**config.mk**
```make
export PLATFORM = ihp-sg13g2
export DESIGN_NAME = arbiter_puf_ctrl
export DESIGN_NICKNAME = d
export VERILOG_FILES = /design/src/rtl/puf_pkg.sv /design/src/rtl/arbiter_chain.sv /design/src/rtl/arbiter_puf_ctrl.sv
export SDC_FILE = /design/constraint.sdc
export NUM_CORES = 1
export LEC_CHECK = 0
export BUFFER_PORTS_ARGS = -buffer_cell sg13g2_buf_4
export CORE_MARGIN = 18
export CORE_UTILIZATION = 48
export DETAILED_ROUTE_END_ITERATION = 8
export PLACE_DENSITY = 0.84
export SKIP_LAST_GASP = 1
export SLEW_MARGIN = 10
export SYNTH_ARGS = -nofsm -noshare
export SYNTH_HDL_FRONTEND = slang
export SYNTH_SLANG_ARGS = --single-unit
```
**constraint.sdc**
```tcl
create_clock -name clk_i -period 1.3 [get_ports clk_i]
set_clock_uncertainty 0.2 [all_clocks]
set_input_delay 0.26 -clock clk_i [delete_from_list [all_inputs] [get_ports clk_i]]
set_output_delay 0.26 -clock clk_i [all_outputs]
set_load 0.01 [all_outputs]
```
**src/rtl/puf_pkg.sv**
```systemverilog
// Shared state encoding, chain drive levels and the challenge expander
// for the arbiter-PUF controller.
package puf_pkg;

  typedef enum logic [2:0] {
    IDLE   = 3'd0,
    RELAX  = 3'd1,
    FIRE   = 3'd2,
    SAMPLE = 3'd3,
    NEXT   = 3'd4,
    DONE   = 3'd5
  } puf_state_e;

  localparam logic [1:0] PUF_LAUNCH = 2'b11;
  localparam logic [1:0] PUF_RELAX  = 2'b00;

  // Widest chain the expander handles; callers zero-extend.
  localparam int PUF_MAX_STAGES = 256;

  typedef logic [PUF_MAX_STAGES-1:0] puf_vec_t;

  function automatic puf_vec_t puf_expand(
    input puf_vec_t c,
    input puf_vec_t mask
  );
    return {c[PUF_MAX_STAGES-2:0], ^(c & mask)};
  endfunction

endpackage

```
**src/rtl/arbiter_chain.sv**
```systemverilog
// Arbiter delay chain: challenge-steered crossbar stages feeding an
// SR-style arbiter latch. Kept standalone so placement can pin it.
module arbiter_chain #(
  parameter int STAGES = 64
) (
  input  logic [1:0]        switch_i,
  input  logic [STAGES-1:0] challenge_i,
  output logic              resp_o
);

  logic top_w;
  logic bot_w;

  always_comb begin
    top_w = switch_i[1];
    bot_w = switch_i[0];
    for (int i = 0; i < STAGES; i++) begin
      if (challenge_i[i]) begin
        {top_w, bot_w} = {bot_w, top_w};
      end
    end
  end

  // First edge to arrive wins; a tie or a relaxed chain holds the result.
  always_latch begin
    if (top_w ^ bot_w) begin
      resp_o = top_w;
    end
  end

endmodule

```
**src/rtl/arbiter_puf_ctrl.sv**
```systemverilog
// Arbiter-PUF evaluator: expands a seed, majority-votes each derived bit.
// Define PUF_STABILITY_EN to add the per-bit unstable_o flags.
module arbiter_puf_ctrl
  import puf_pkg::*;
#(
  parameter int STAGES        = 64,
  parameter int RESP_BITS     = 32,
  parameter int VOTES         = 5,
  parameter int RELAX_CYCLES  = 4,
  parameter int SETTLE_CYCLES = 8,
  parameter logic [STAGES-1:0] TAP_MASK =
    STAGES'(64'hD800_0000_0000_0000)
) (
  input  logic                 clk_i,
  input  logic                 rst_i,
  input  logic                 req_valid_i,
  output logic                 req_ready_o,
  input  logic [STAGES-1:0]    challenge_i,
  output logic                 resp_valid_o,
  input  logic                 resp_ready_i,
  output logic [RESP_BITS-1:0] resp_o,
  output logic                 busy_o
`ifdef PUF_STABILITY_EN
  ,
  output logic [RESP_BITS-1:0] unstable_o
`endif
);

  localparam int VW   = $clog2(VOTES + 1);
  localparam int BW   = (RESP_BITS > 1) ? $clog2(RESP_BITS) : 1;
  localparam int CMAX = (RELAX_CYCLES > SETTLE_CYCLES) ?
                        RELAX_CYCLES : SETTLE_CYCLES;
  localparam int CW   = (CMAX > 1) ? $clog2(CMAX) : 1;

  localparam logic [VW-1:0] VLAST = VW'(VOTES - 1);
  localparam logic [VW-1:0] VHALF = VW'(VOTES / 2);
  localparam logic [VW-1:0] VALL  = VW'(VOTES);
  localparam logic [BW-1:0] BLAST = BW'(RESP_BITS - 1);
  localparam logic [CW-1:0] RLAST = CW'(RELAX_CYCLES - 1);
  localparam logic [CW-1:0] SLAST = CW'(SETTLE_CYCLES - 1);

  if ((VOTES % 2) == 0 || VOTES < 1 || STAGES < 2 ||
      STAGES > PUF_MAX_STAGES || RESP_BITS < 1 ||
      RELAX_CYCLES < 1 || SETTLE_CYCLES < 3) begin : g_bad_cfg
    $error("arbiter_puf_ctrl: illegal parameter set");
  end

  puf_state_e state_q, state_d;
  logic [STAGES-1:0]    c_q, c_d;
  logic [BW-1:0]        bit_q, bit_d;
  logic [VW-1:0]        vote_q, vote_d;
  logic [VW-1:0]        ones_q, ones_d;
  logic [CW-1:0]        cyc_q, cyc_d;
  logic [1:0]           sync_q, sync_d;
  logic [RESP_BITS-1:0] resp_q, resp_d;
`ifdef PUF_STABILITY_EN
  logic [RESP_BITS-1:0] unst_q, unst_d;
`endif

  logic [1:0] chain_sw;
  logic       chain_resp;

  assign chain_sw = (state_q == FIRE) ? PUF_LAUNCH : PUF_RELAX;

  arbiter_chain #(
    .STAGES(STAGES)
  ) u_chain (
    .switch_i    (chain_sw),
    .challenge_i (c_q),
    .resp_o      (chain_resp)
  );

  // Free-running: the latch settles asynchronously to clk_i.
  assign sync_d = {sync_q[0], chain_resp};

  always_comb begin
    state_d = state_q;
    c_d     = c_q;
    bit_d   = bit_q;
    vote_d  = vote_q;
    ones_d  = ones_q;
    cyc_d   = cyc_q;
    resp_d  = resp_q;
`ifdef PUF_STABILITY_EN
    unst_d  = unst_q;
`endif
    unique case (state_q)
      IDLE: begin
        if (req_valid_i) begin
          c_d     = challenge_i;
          bit_d   = '0;
          vote_d  = '0;
          ones_d  = '0;
          cyc_d   = '0;
`ifdef PUF_STABILITY_EN
          unst_d  = '0;
`endif
          state_d = RELAX;
        end
      end
      RELAX: begin
        if (cyc_q == RLAST) begin
          cyc_d   = '0;
          state_d = FIRE;
        end else begin
          cyc_d = cyc_q + 1'b1;
        end
      end
      FIRE: begin
        if (cyc_q == SLAST) begin
          cyc_d   = '0;
          state_d = SAMPLE;
        end else begin
          cyc_d = cyc_q + 1'b1;
        end
      end
      SAMPLE: begin
        ones_d = ones_q + VW'(sync_q[1]);
        if (vote_q == VLAST) begin
          state_d = NEXT;
        end else begin
          vote_d  = vote_q + 1'b1;
          state_d = RELAX;
        end
      end
      NEXT: begin
        resp_d[bit_q] = (ones_q > VHALF);
`ifdef PUF_STABILITY_EN
        unst_d[bit_q] = (ones_q != '0) && (ones_q != VALL);
`endif
        ones_d = '0;
        vote_d = '0;
        c_d    = STAGES'(puf_expand(puf_vec_t'(c_q),
                                    puf_vec_t'(TAP_MASK)));
        if (bit_q == BLAST) begin
          state_d = DONE;
        end else begin
          bit_d   = bit_q + 1'b1;
          state_d = RELAX;
        end
      end
      DONE: begin
        if (resp_ready_i) begin
          state_d = IDLE;
        end
      end
      default: state_d = IDLE;
    endcase
  end

  always_ff @(posedge clk_i) begin
    if (rst_i) begin
      state_q <= IDLE;
      c_q     <= '0;
      bit_q   <= '0;
      vote_q  <= '0;
      ones_q  <= '0;
      cyc_q   <= '0;
      sync_q  <= '0;
      resp_q  <= '0;
`ifdef PUF_STABILITY_EN
      unst_q  <= '0;
`endif
    end else begin
      state_q <= state_d;
      c_q     <= c_d;
      bit_q   <= bit_d;
      vote_q  <= vote_d;
      ones_q  <= ones_d;
      cyc_q   <= cyc_d;
      sync_q  <= sync_d;
      resp_q  <= resp_d;
`ifdef PUF_STABILITY_EN
      unst_q  <= unst_d;
`endif
    end
  end

  assign req_ready_o  = (state_q == IDLE);
  assign resp_valid_o = (state_q == DONE);
  assign busy_o       = (state_q != IDLE);
  assign resp_o       = resp_q;
`ifdef PUF_STABILITY_EN
  assign unstable_o   = unst_q;
`endif

endmodule
```
# Yosys cells after proc, flatten, opt, wreduce, memory -nomap -nowiden

Index checks and enable logic that the tools add are counted.

Register bits after elaboration: 115
Latch bits: 1
Input port bits: 68
Output and inout port bits: 35
Logic and storage cells: 198

Add/sub/neg operators: 4
Magnitude comparators: 3
Eq/ne operators: 15
Muxes and demuxes: 153
Bitwise gates (word level): 1
Reduce and logical (&&, ||, !) cells: 13

Operator list:

| cell                                                                                 | count |
|---|---|
| 256-bit parity                                                                       | 1 |
| 1-bit 2-to-1 mux                                                                     | 131 |
| 64-bit one-hot mux with 2 select lines                                               | 1 |
| 64-bit 2-to-1 mux                                                                    | 1 |
| 32-bit bitwise mux                                                                   | 1 |
| 3-bit 2-to-1 mux                                                                     | 10 |
| 3-bit one-hot mux with 3 select lines                                                | 3 |
| 3-bit one-hot mux with 6 select lines                                                | 1 |
| 3-bit == test (second input constant)                                                | 4 |
| 5-bit 2-to-1 mux                                                                     | 2 |
| 5-bit one-hot mux with 2 select lines                                                | 1 |
| 3-bit by 2-bit == test with 1-bit output (second input constant)                     | 3 |
| 3-bit nonzero test                                                                   | 3 |
| 2-bit inequality test (second input constant)                                        | 4 |
| 3-bit by 1-bit adder with 3-bit output (second input constant)                       | 2 |
| 5-bit by 6-bit < comparator with 1-bit output (second input constant)                | 1 |
| 2-bit AND reduction                                                                  | 3 |
| 3-bit AND reduction                                                                  | 2 |
| 5-bit by 1-bit adder with 5-bit output (second input constant)                       | 1 |
| 1-bit demux with 5-bit select                                                        | 1 |
| 5-bit == test (second input constant)                                                | 1 |
| 5-bit by 1-bit greater-or-equal comparator with 1-bit output (second input constant) | 1 |
| 2-bit by 1-bit inequality test with 1-bit output (second input constant)             | 2 |
| 4-bit AND reduction                                                                  | 1 |
| 8 further kinds                                                                      | 8 |

# Depth between registers and ports, before layout

Gate-level depths: netlist of the first run.

Depth in word-level cells: 68
Mapped depth: 6
Gate-level depth less buffers: 4

# By module

Synthesis of the first run repeated with hierarchy kept, for this count alone.

Cells, all modules: 816
Area, all modules: 12682.6 um^2

By module, submodules not included:

| module           | instances | cells each | area an instance (um^2) | sequential area each (um^2) |
|---|---|---|---|---|
| arbiter_puf_ctrl | 1         | 749        | 11682.8                 | 5633.7 |
| arbiter_chain    | 1         | 67         | 999.7                   | 0.0 |

==> impl_metrics.tcl, run 1 <==
set metrics [dict create \
    register_to_register_path_setup_slack_ns 0.02 \
    drt.antenna.violating_nets 0 \
    nFillCells 377 \
    hold_class "reg -> reg" \
    nNetsFinal 412 \
    total_buffers_and_inverters_traversed_by_the_critical_path 1 \
    setup_total_negative_slack_ns 0 \
    status "completed" \
    synthesis.area_mm2 0.00385 \
    cp_top_family "compound AO/OA/AOI/OAI gates" \
    cts.reportedPaths.clkPinSlew_ns 0.05 \
    cts.htree.levels 3 \
    vias_post_dr 1913 \
    timing.critical_path.to_type "flip-flop" \
    timing.critical_path.fanout_max 7 \
    grt_start_max_net_pins 9 \
    cts-hold-fix-buffers 0 \
    power-per-cell-area_mw_per_mm2 508 \
    synthTopCellsByCount "sg13g2_a21oi_1, sg13g2_dfrbpq_1, sg13g2_nand2_1" \
    synthDominantCellAreaShare_pct 58.5 \
    grt.metal3_usage_pct 9.05 \
    timing.final.crit_share_pct 98.3 \
    max-clock-path-buffers 2 \
    cts-buffers-inserted 9 \
    cp_slowest_cell "sg13g2_dfrbpq_2" \
    globalplace.congestion 0.473 \
    drv_slew 0 \
    max_stage_delay_ns 0.22 \
    dieHeight_um 126 \
    syn_area_per_cell_um2 17.2 \
    final_standard_cell_area_without_fillers_mm2 0.00509 \
    final_layout_size_suffix_gt1_share_pct 19.2 \
    hpwlAfterDp_mm 5.32 \
    antenna-diode-count 0 \
    synthCells 224 \
    clk-insertion-delay-late_ns 0.23 \
    totalWireLength_mm 7.42 \
    unrepaired_setup_endpoints_after_global_routing "true" \
    drt-vias-per-instance 5.56 \
    io-pin-count 103 \
    finalWorstPathRequiredPeriod_ns 1.28 \
    synth_cell_type_count 29 \
    synth-warning-count 2 \
    worstPathRequired_ns 1.21 \
    final-setup-viol-count 0 \
    fanout_violations 0 \
    worst_ep_arrival_time_ns 1.19 \
    gr-usage-metal2_pct 18.3 \
    worstPathCellList "or2_1 -> buf_1 -> a221oi_1 -> a21o_1 -> a21oi_2" \
    yosysMostFrequentCell "sg13g2_a21oi_1" \
    fp.dieArea_mm2 0.0158 \
    clock_sinks 46 \
    yosysSeqAreaShare_pct 58.5 \
    synth.top_cells.by_area "sg13g2_dfrbpq_1, sg13g2_a21oi_1, sg13g2_nand2_1" \
    combined_flip_flop_and_latch_cell_area_mm2 0.00226 \
    worstSetupPathType "reg -> reg" \
    power_leakage_nw 198 \
    critical_path_launch_point_type "flip-flop" \
    postSynthRegisterBits 46 \
    cts.root.buffer_cell "sg13g2_buf_4" \
    worst_slew_pin_slew_ns 0.325 \
    global_route_wire_length_before_repair_mm 11.3 \
    port_buffers 38 \
    holdWs_ns 0.0747 \
    yosysTopAreaCell "sg13g2_dfrbpq_1" \
    tap_cells 0 \
    core.rowCount 23 \
    finalPower_w 0.00258 \
    initial_core_utilization_pct 49.6 \
    grt.busiest_layer "Metal2" \
    max_slew_margin_pct 87.0 \
    detailedRoute.firstIterationViolations 120 \
    area_delta_synth_final_pct 32.1 \
    wl_per_cell_um 21.6 \
    placement.cell_area_mm2 0.00483 \
    maxCapViolCount 0 \
    design.core.area_mm2 0.00776 \
    synthFlopType "sg13g2_dfrbpq_1" \
    number_of_global_route_vias_before_repair 1822 \
    global_route.usage.total_pct 6.53 \
    antenna_found_initial 0 \
    post-route-util_pct 65.5 \
    timing_hold_violations_final 0 \
    gr-total-overflow 0 \
    worst_ir_drop_vdd_uv 3860 \
    tritoncts_clock_tree "done" \
    post-route-drc-count 0 \
    maxClockFrequency_ghz 0.782 \
    firstDrtPassIters 4 \
    die-width_um 126 \
    multi_input_area_mm2 0.00139 \
    global_route.usage.metal4_pct 0 \
]
[routing by layer]
metal	vias to the layer above	wire [um]	share of wire [%]
Metal1	993	-	-
Metal2	848	4140	56
Metal3	70	2890	39
Metal4	2	388	5.2
Metal5	-	2	0.027
[final timing paths]
check               end  cells past startpoint        from
max            bit_q[1]                      5  state_q[1]
min          resp_o[12]                      2  resp_o[12]
max reg2reg    bit_q[1]                      5  state_q[1]
min reg2reg  resp_o[12]                      2  resp_o[12]
[area by class of cell]
type / count / area share [%]
clock buffer: 9 / 2.57
sequential: 46 / 44.4
timing repair buffer: 75 / 17.4
tie: 46 / 6.56
clock inverter: 2 / 0.214
inverter: 14 / 1.50
multi-input combinational: 152 / 27.4
[what timing repair did]
action	in CTS	in global routing
pin swaps	1	3
setup buffers	4	6
gates resized for setup	6	3
setup endpoints to repair	3	26
[state kept, by name (all words and copies together), names as in the netlist]
signal	flops
vote_q	3
bit_q	5
state_q	3
cyc_q	3
resp_o	32
[worst reg2reg max path, stage delays in order, from the launching register on]
cell,delay [ns]
sg13g2_dfrbpq_2,0.22
sg13g2_or2_1,0.14
sg13g2_buf_1,0.12
sg13g2_a221oi_1,0.23
sg13g2_a21o_1,0.19
sg13g2_a21oi_2,0.06
[cell usage in the layout, fill, tap and decap left out]
| master | n |
|---|---|
| sg13g2_a21o_1 | 2 |
| sg13g2_a21oi_1 | 48 |
| sg13g2_a21oi_2 | 1 |
| sg13g2_a221oi_1 | 3 |
| sg13g2_a22oi_1 | 1 |
| sg13g2_and2_1 | 6 |
| sg13g2_and3_1 | 3 |
| sg13g2_and4_1 | 1 |
| sg13g2_buf_1 | 27 |
| sg13g2_buf_2 | 5 |
| sg13g2_buf_4 | 50 |
| sg13g2_buf_8 | 2 |
| sg13g2_dfrbpq_1 | 43 |
| sg13g2_dfrbpq_2 | 3 |
| sg13g2_inv_1 | 16 |
| sg13g2_mux2_1 | 1 |
| sg13g2_nand2_1 | 36 |
| sg13g2_nand2b_1 | 3 |
| sg13g2_nand3_1 | 5 |
| sg13g2_nand3b_1 | 3 |
| sg13g2_nand4_1 | 1 |
| sg13g2_nor2_1 | 8 |
| sg13g2_nor2_2 | 5 |
| sg13g2_nor2b_1 | 1 |
| sg13g2_nor3_1 | 11 |
| sg13g2_nor4_1 | 3 |
| sg13g2_o21ai_1 | 7 |
| sg13g2_or2_1 | 1 |
| sg13g2_tiehi | 46 |
| sg13g2_xor2_1 | 2 |
[kinds of logic after synthesis]
group | Yosys count | share of synthesized area, %
other | 1 | 0.188
flip-flops | 46 | 58.5
multiplexers | 1 | 0.471
AO/OA/AOI/OAI | 62 | 15.4
buffers and inverters | 25 | 5.32
AND/OR/NAND/NOR | 87 | 19.4
XOR/XNOR | 2 | 0.754
[where the power goes]
part,switching [W],internal (W)
logic,0.0000616,0.0000382
clock network,0.000304,0.000259
registers,0.00000360,0.00192
[metrics by stage]
step           setup WS (ns)  instances
6_report              0.0215        344
5_1_grt              -0.0468        344
4_1_cts              0.00952        338
3_5_place_dp          0.0821        323
3_3_place_gp          0.0970        323
2_1_floorplan          0.144        269
Note: power is estimated with default switching activity, not from simulation.
==> run 2, diff against run 1 <==
HOLD_SLACK_MARGIN = 0.08   (was not set)
==> run 2 against run 1 <==
Register-to-register slack gained 0.02 ns. Wire length grew 1.2%. Count of clock-buffer cells in the layout did not move. Global-route usage rose by 0.078 points. Cell area increased by 2.6%. Via count up 2.9%. Worst setup slack better by 0.0026 ns. Largest power group unchanged.
==> impl_metrics.tcl, run 2 (same netlist as run 1, synthesis figures left out) <==
set metrics [dict create \
    post-route-drc-count 0 \
    nNetsFinal 420 \
    timing_hold_violations_final 0 \
    worstSetupPathType "reg -> out" \
    hpwlAfterDp_mm 5.32 \
    maxClockFrequency_ghz 0.784 \
    vias_post_dr 1968 \
    dieHeight_um 126 \
    largest_register_ffs 32 \
    combined_flip_flop_and_latch_cell_area_mm2 0.00226 \
    nFillCells 372 \
    drt-vias-per-instance 5.59 \
    drt.antenna.violating_nets 0 \
    tritoncts_clock_tree "done" \
    grt_start_max_net_pins 9 \
    timing.critical_path.fanout_max 5 \
    max-clock-path-buffers 2 \
    setup_total_negative_slack_ns 0 \
    maxCapViolCount 0 \
    totalWireLength_mm 7.51 \
    clk-insertion-delay-late_ns 0.24 \
    commonest_cells_after_routing_fill_and_taps_aside "sg13g2_buf_4, sg13g2_a21oi_1, sg13g2_tiehi, sg13g2_dfrbpq_1, sg13g2_nand2_1" \
    cp_slowest_cell "sg13g2_dfrbpq_2" \
    worst_slew_pin_slew_ns 0.336 \
    cts.root.buffer_cell "sg13g2_buf_4" \
    status "completed" \
    final_layout_size_suffix_gt1_share_pct 18.8 \
    cts.htree.levels 3 \
    clock_sinks 46 \
    global_route.usage.total_pct 6.61 \
    port_buffers 38 \
    finalPower_w 0.00259 \
    design.core.area_mm2 0.00776 \
    place_inst 323 \
    stdcell_count 352 \
    gr-total-overflow 0 \
    wl_per_cell_um 21.3 \
    area_delta_synth_final_pct 35.5 \
    fanout_violations 0 \
    globalplace.congestion 0.473 \
    worst_ir_drop_vdd_uv 3380 \
    antenna-diode-count 0 \
    final-setup-viol-count 0 \
    die-width_um 126 \
    drv_slew 0 \
    cts-buffers-inserted 9 \
    power-per-cell-area_mw_per_mm2 496 \
    cts.reportedPaths.clkPinSlew_ns 0.05 \
    power_leakage_nw 193 \
    worstPathRequired_ns 0.84 \
    worstPathCellList "buf_2 -> nand2b_1 -> nor2_2 -> buf_4" \
    hold_class "reg -> reg" \
    timing.critical_path.to_type "output port" \
    core.rowCount 23 \
    timing.final.crit_share_pct 98.1 \
    worst_ep_arrival_time_ns 0.82 \
    tap_cells 0 \
    global_route_wire_length_before_repair_mm 11.4 \
    critical_path_launch_point_type "flip-flop" \
    initial_core_utilization_pct 49.6 \
    finalWorstPathRequiredPeriod_ns 1.28 \
    final_common_cell "sg13g2_buf_4" \
    firstDrtPassIters 4 \
    fp.dieArea_mm2 0.0158 \
    holdWs_ns 0.0769 \
    max_slew_margin_pct 86.6 \
    max_stage_delay_ns 0.21 \
    multi_input_area_mm2 0.00139 \
    io-pin-count 103 \
    detailedRoute.firstIterationViolations 97 \
    unrepaired_setup_endpoints_after_global_routing "true" \
    antenna_found_initial 0 \
    number_of_global_route_vias_before_repair 1827 \
]
==> run 2: cell count changes in the layout (fill, tap and decap cells not counted), sizes merged <==
cell         before  now
dlygate4sd3       0    8
==> run 2: area by class of cell <==
cell class,count,share of cell area [%]
clock buffer,9,2.50
inverter,14,1.46
timing repair buffer,83,19.4
tie,46,6.40
sequential,46,43.3
multi-input combinational,152,26.7
clock inverter,2,0.209
==> run 2: path summary, 6_finish.rpt <==
| kind | from | end | slack (ns) | cells after the start |
|---|---|---|---|---|
| max | state_q[0] | resp_valid_o | 0.02 | 4 |
| min | resp_o[16] | resp_o[16] | 0.08 | 2 |
| max reg2reg | state_q[0] | resp_o[24] | 0.04 | 7 |
| min reg2reg | resp_o[16] | resp_o[16] | 0.08 | 2 |
==> run 2: worst max-delay path: cells and delay by family, from the launching register on <==
| kind | cells | cell delay [ns] |
|---|---|---|
| buffers and inverters | 2 | 0.20 |
| DFF | 1 | 0.21 |
| and+or+nand+nor | 2 | 0.16 |
==> run 2: through the flow <==
step	utilization, %	instance area [um2]	setup WS [ns]
after floorplan	-	4180	0.144
after global placement	62.2	4830	0.0970
after detailed placement	62.2	4830	0.0821
after CTS	66.3	5150	0.00952
after global routing	67.2	5220	-0.0468
final	67.2	5220	0.0241
==> run 2: timing repair <==
action | 4_1_cts | 5_1_grt
gates cloned | 0 | 0
setup endpoints to repair | 3 | 26
hold endpoints to repair | 8 | 0
pin swaps | 1 | 3
hold buffers | 8 | 0
gates resized for setup | 6 | 3
setup buffers | 4 | 6
==> run 2: per-layer routing <==
metal	wire length [um]	GRT usage [%]	up-vias
Metal5	5	0	-
Metal4	399	0	2
Metal3	2980	9.05	84
Metal2	4130	18.6	872
Metal1	-	-	1010
==> run 2: report_power, final <==
group | internal (W) | switching [W]
combinational | 0.0000382 | 0.0000619
sequential | 0.00192 | 0.00000351
clock | 0.000259 | 0.000312
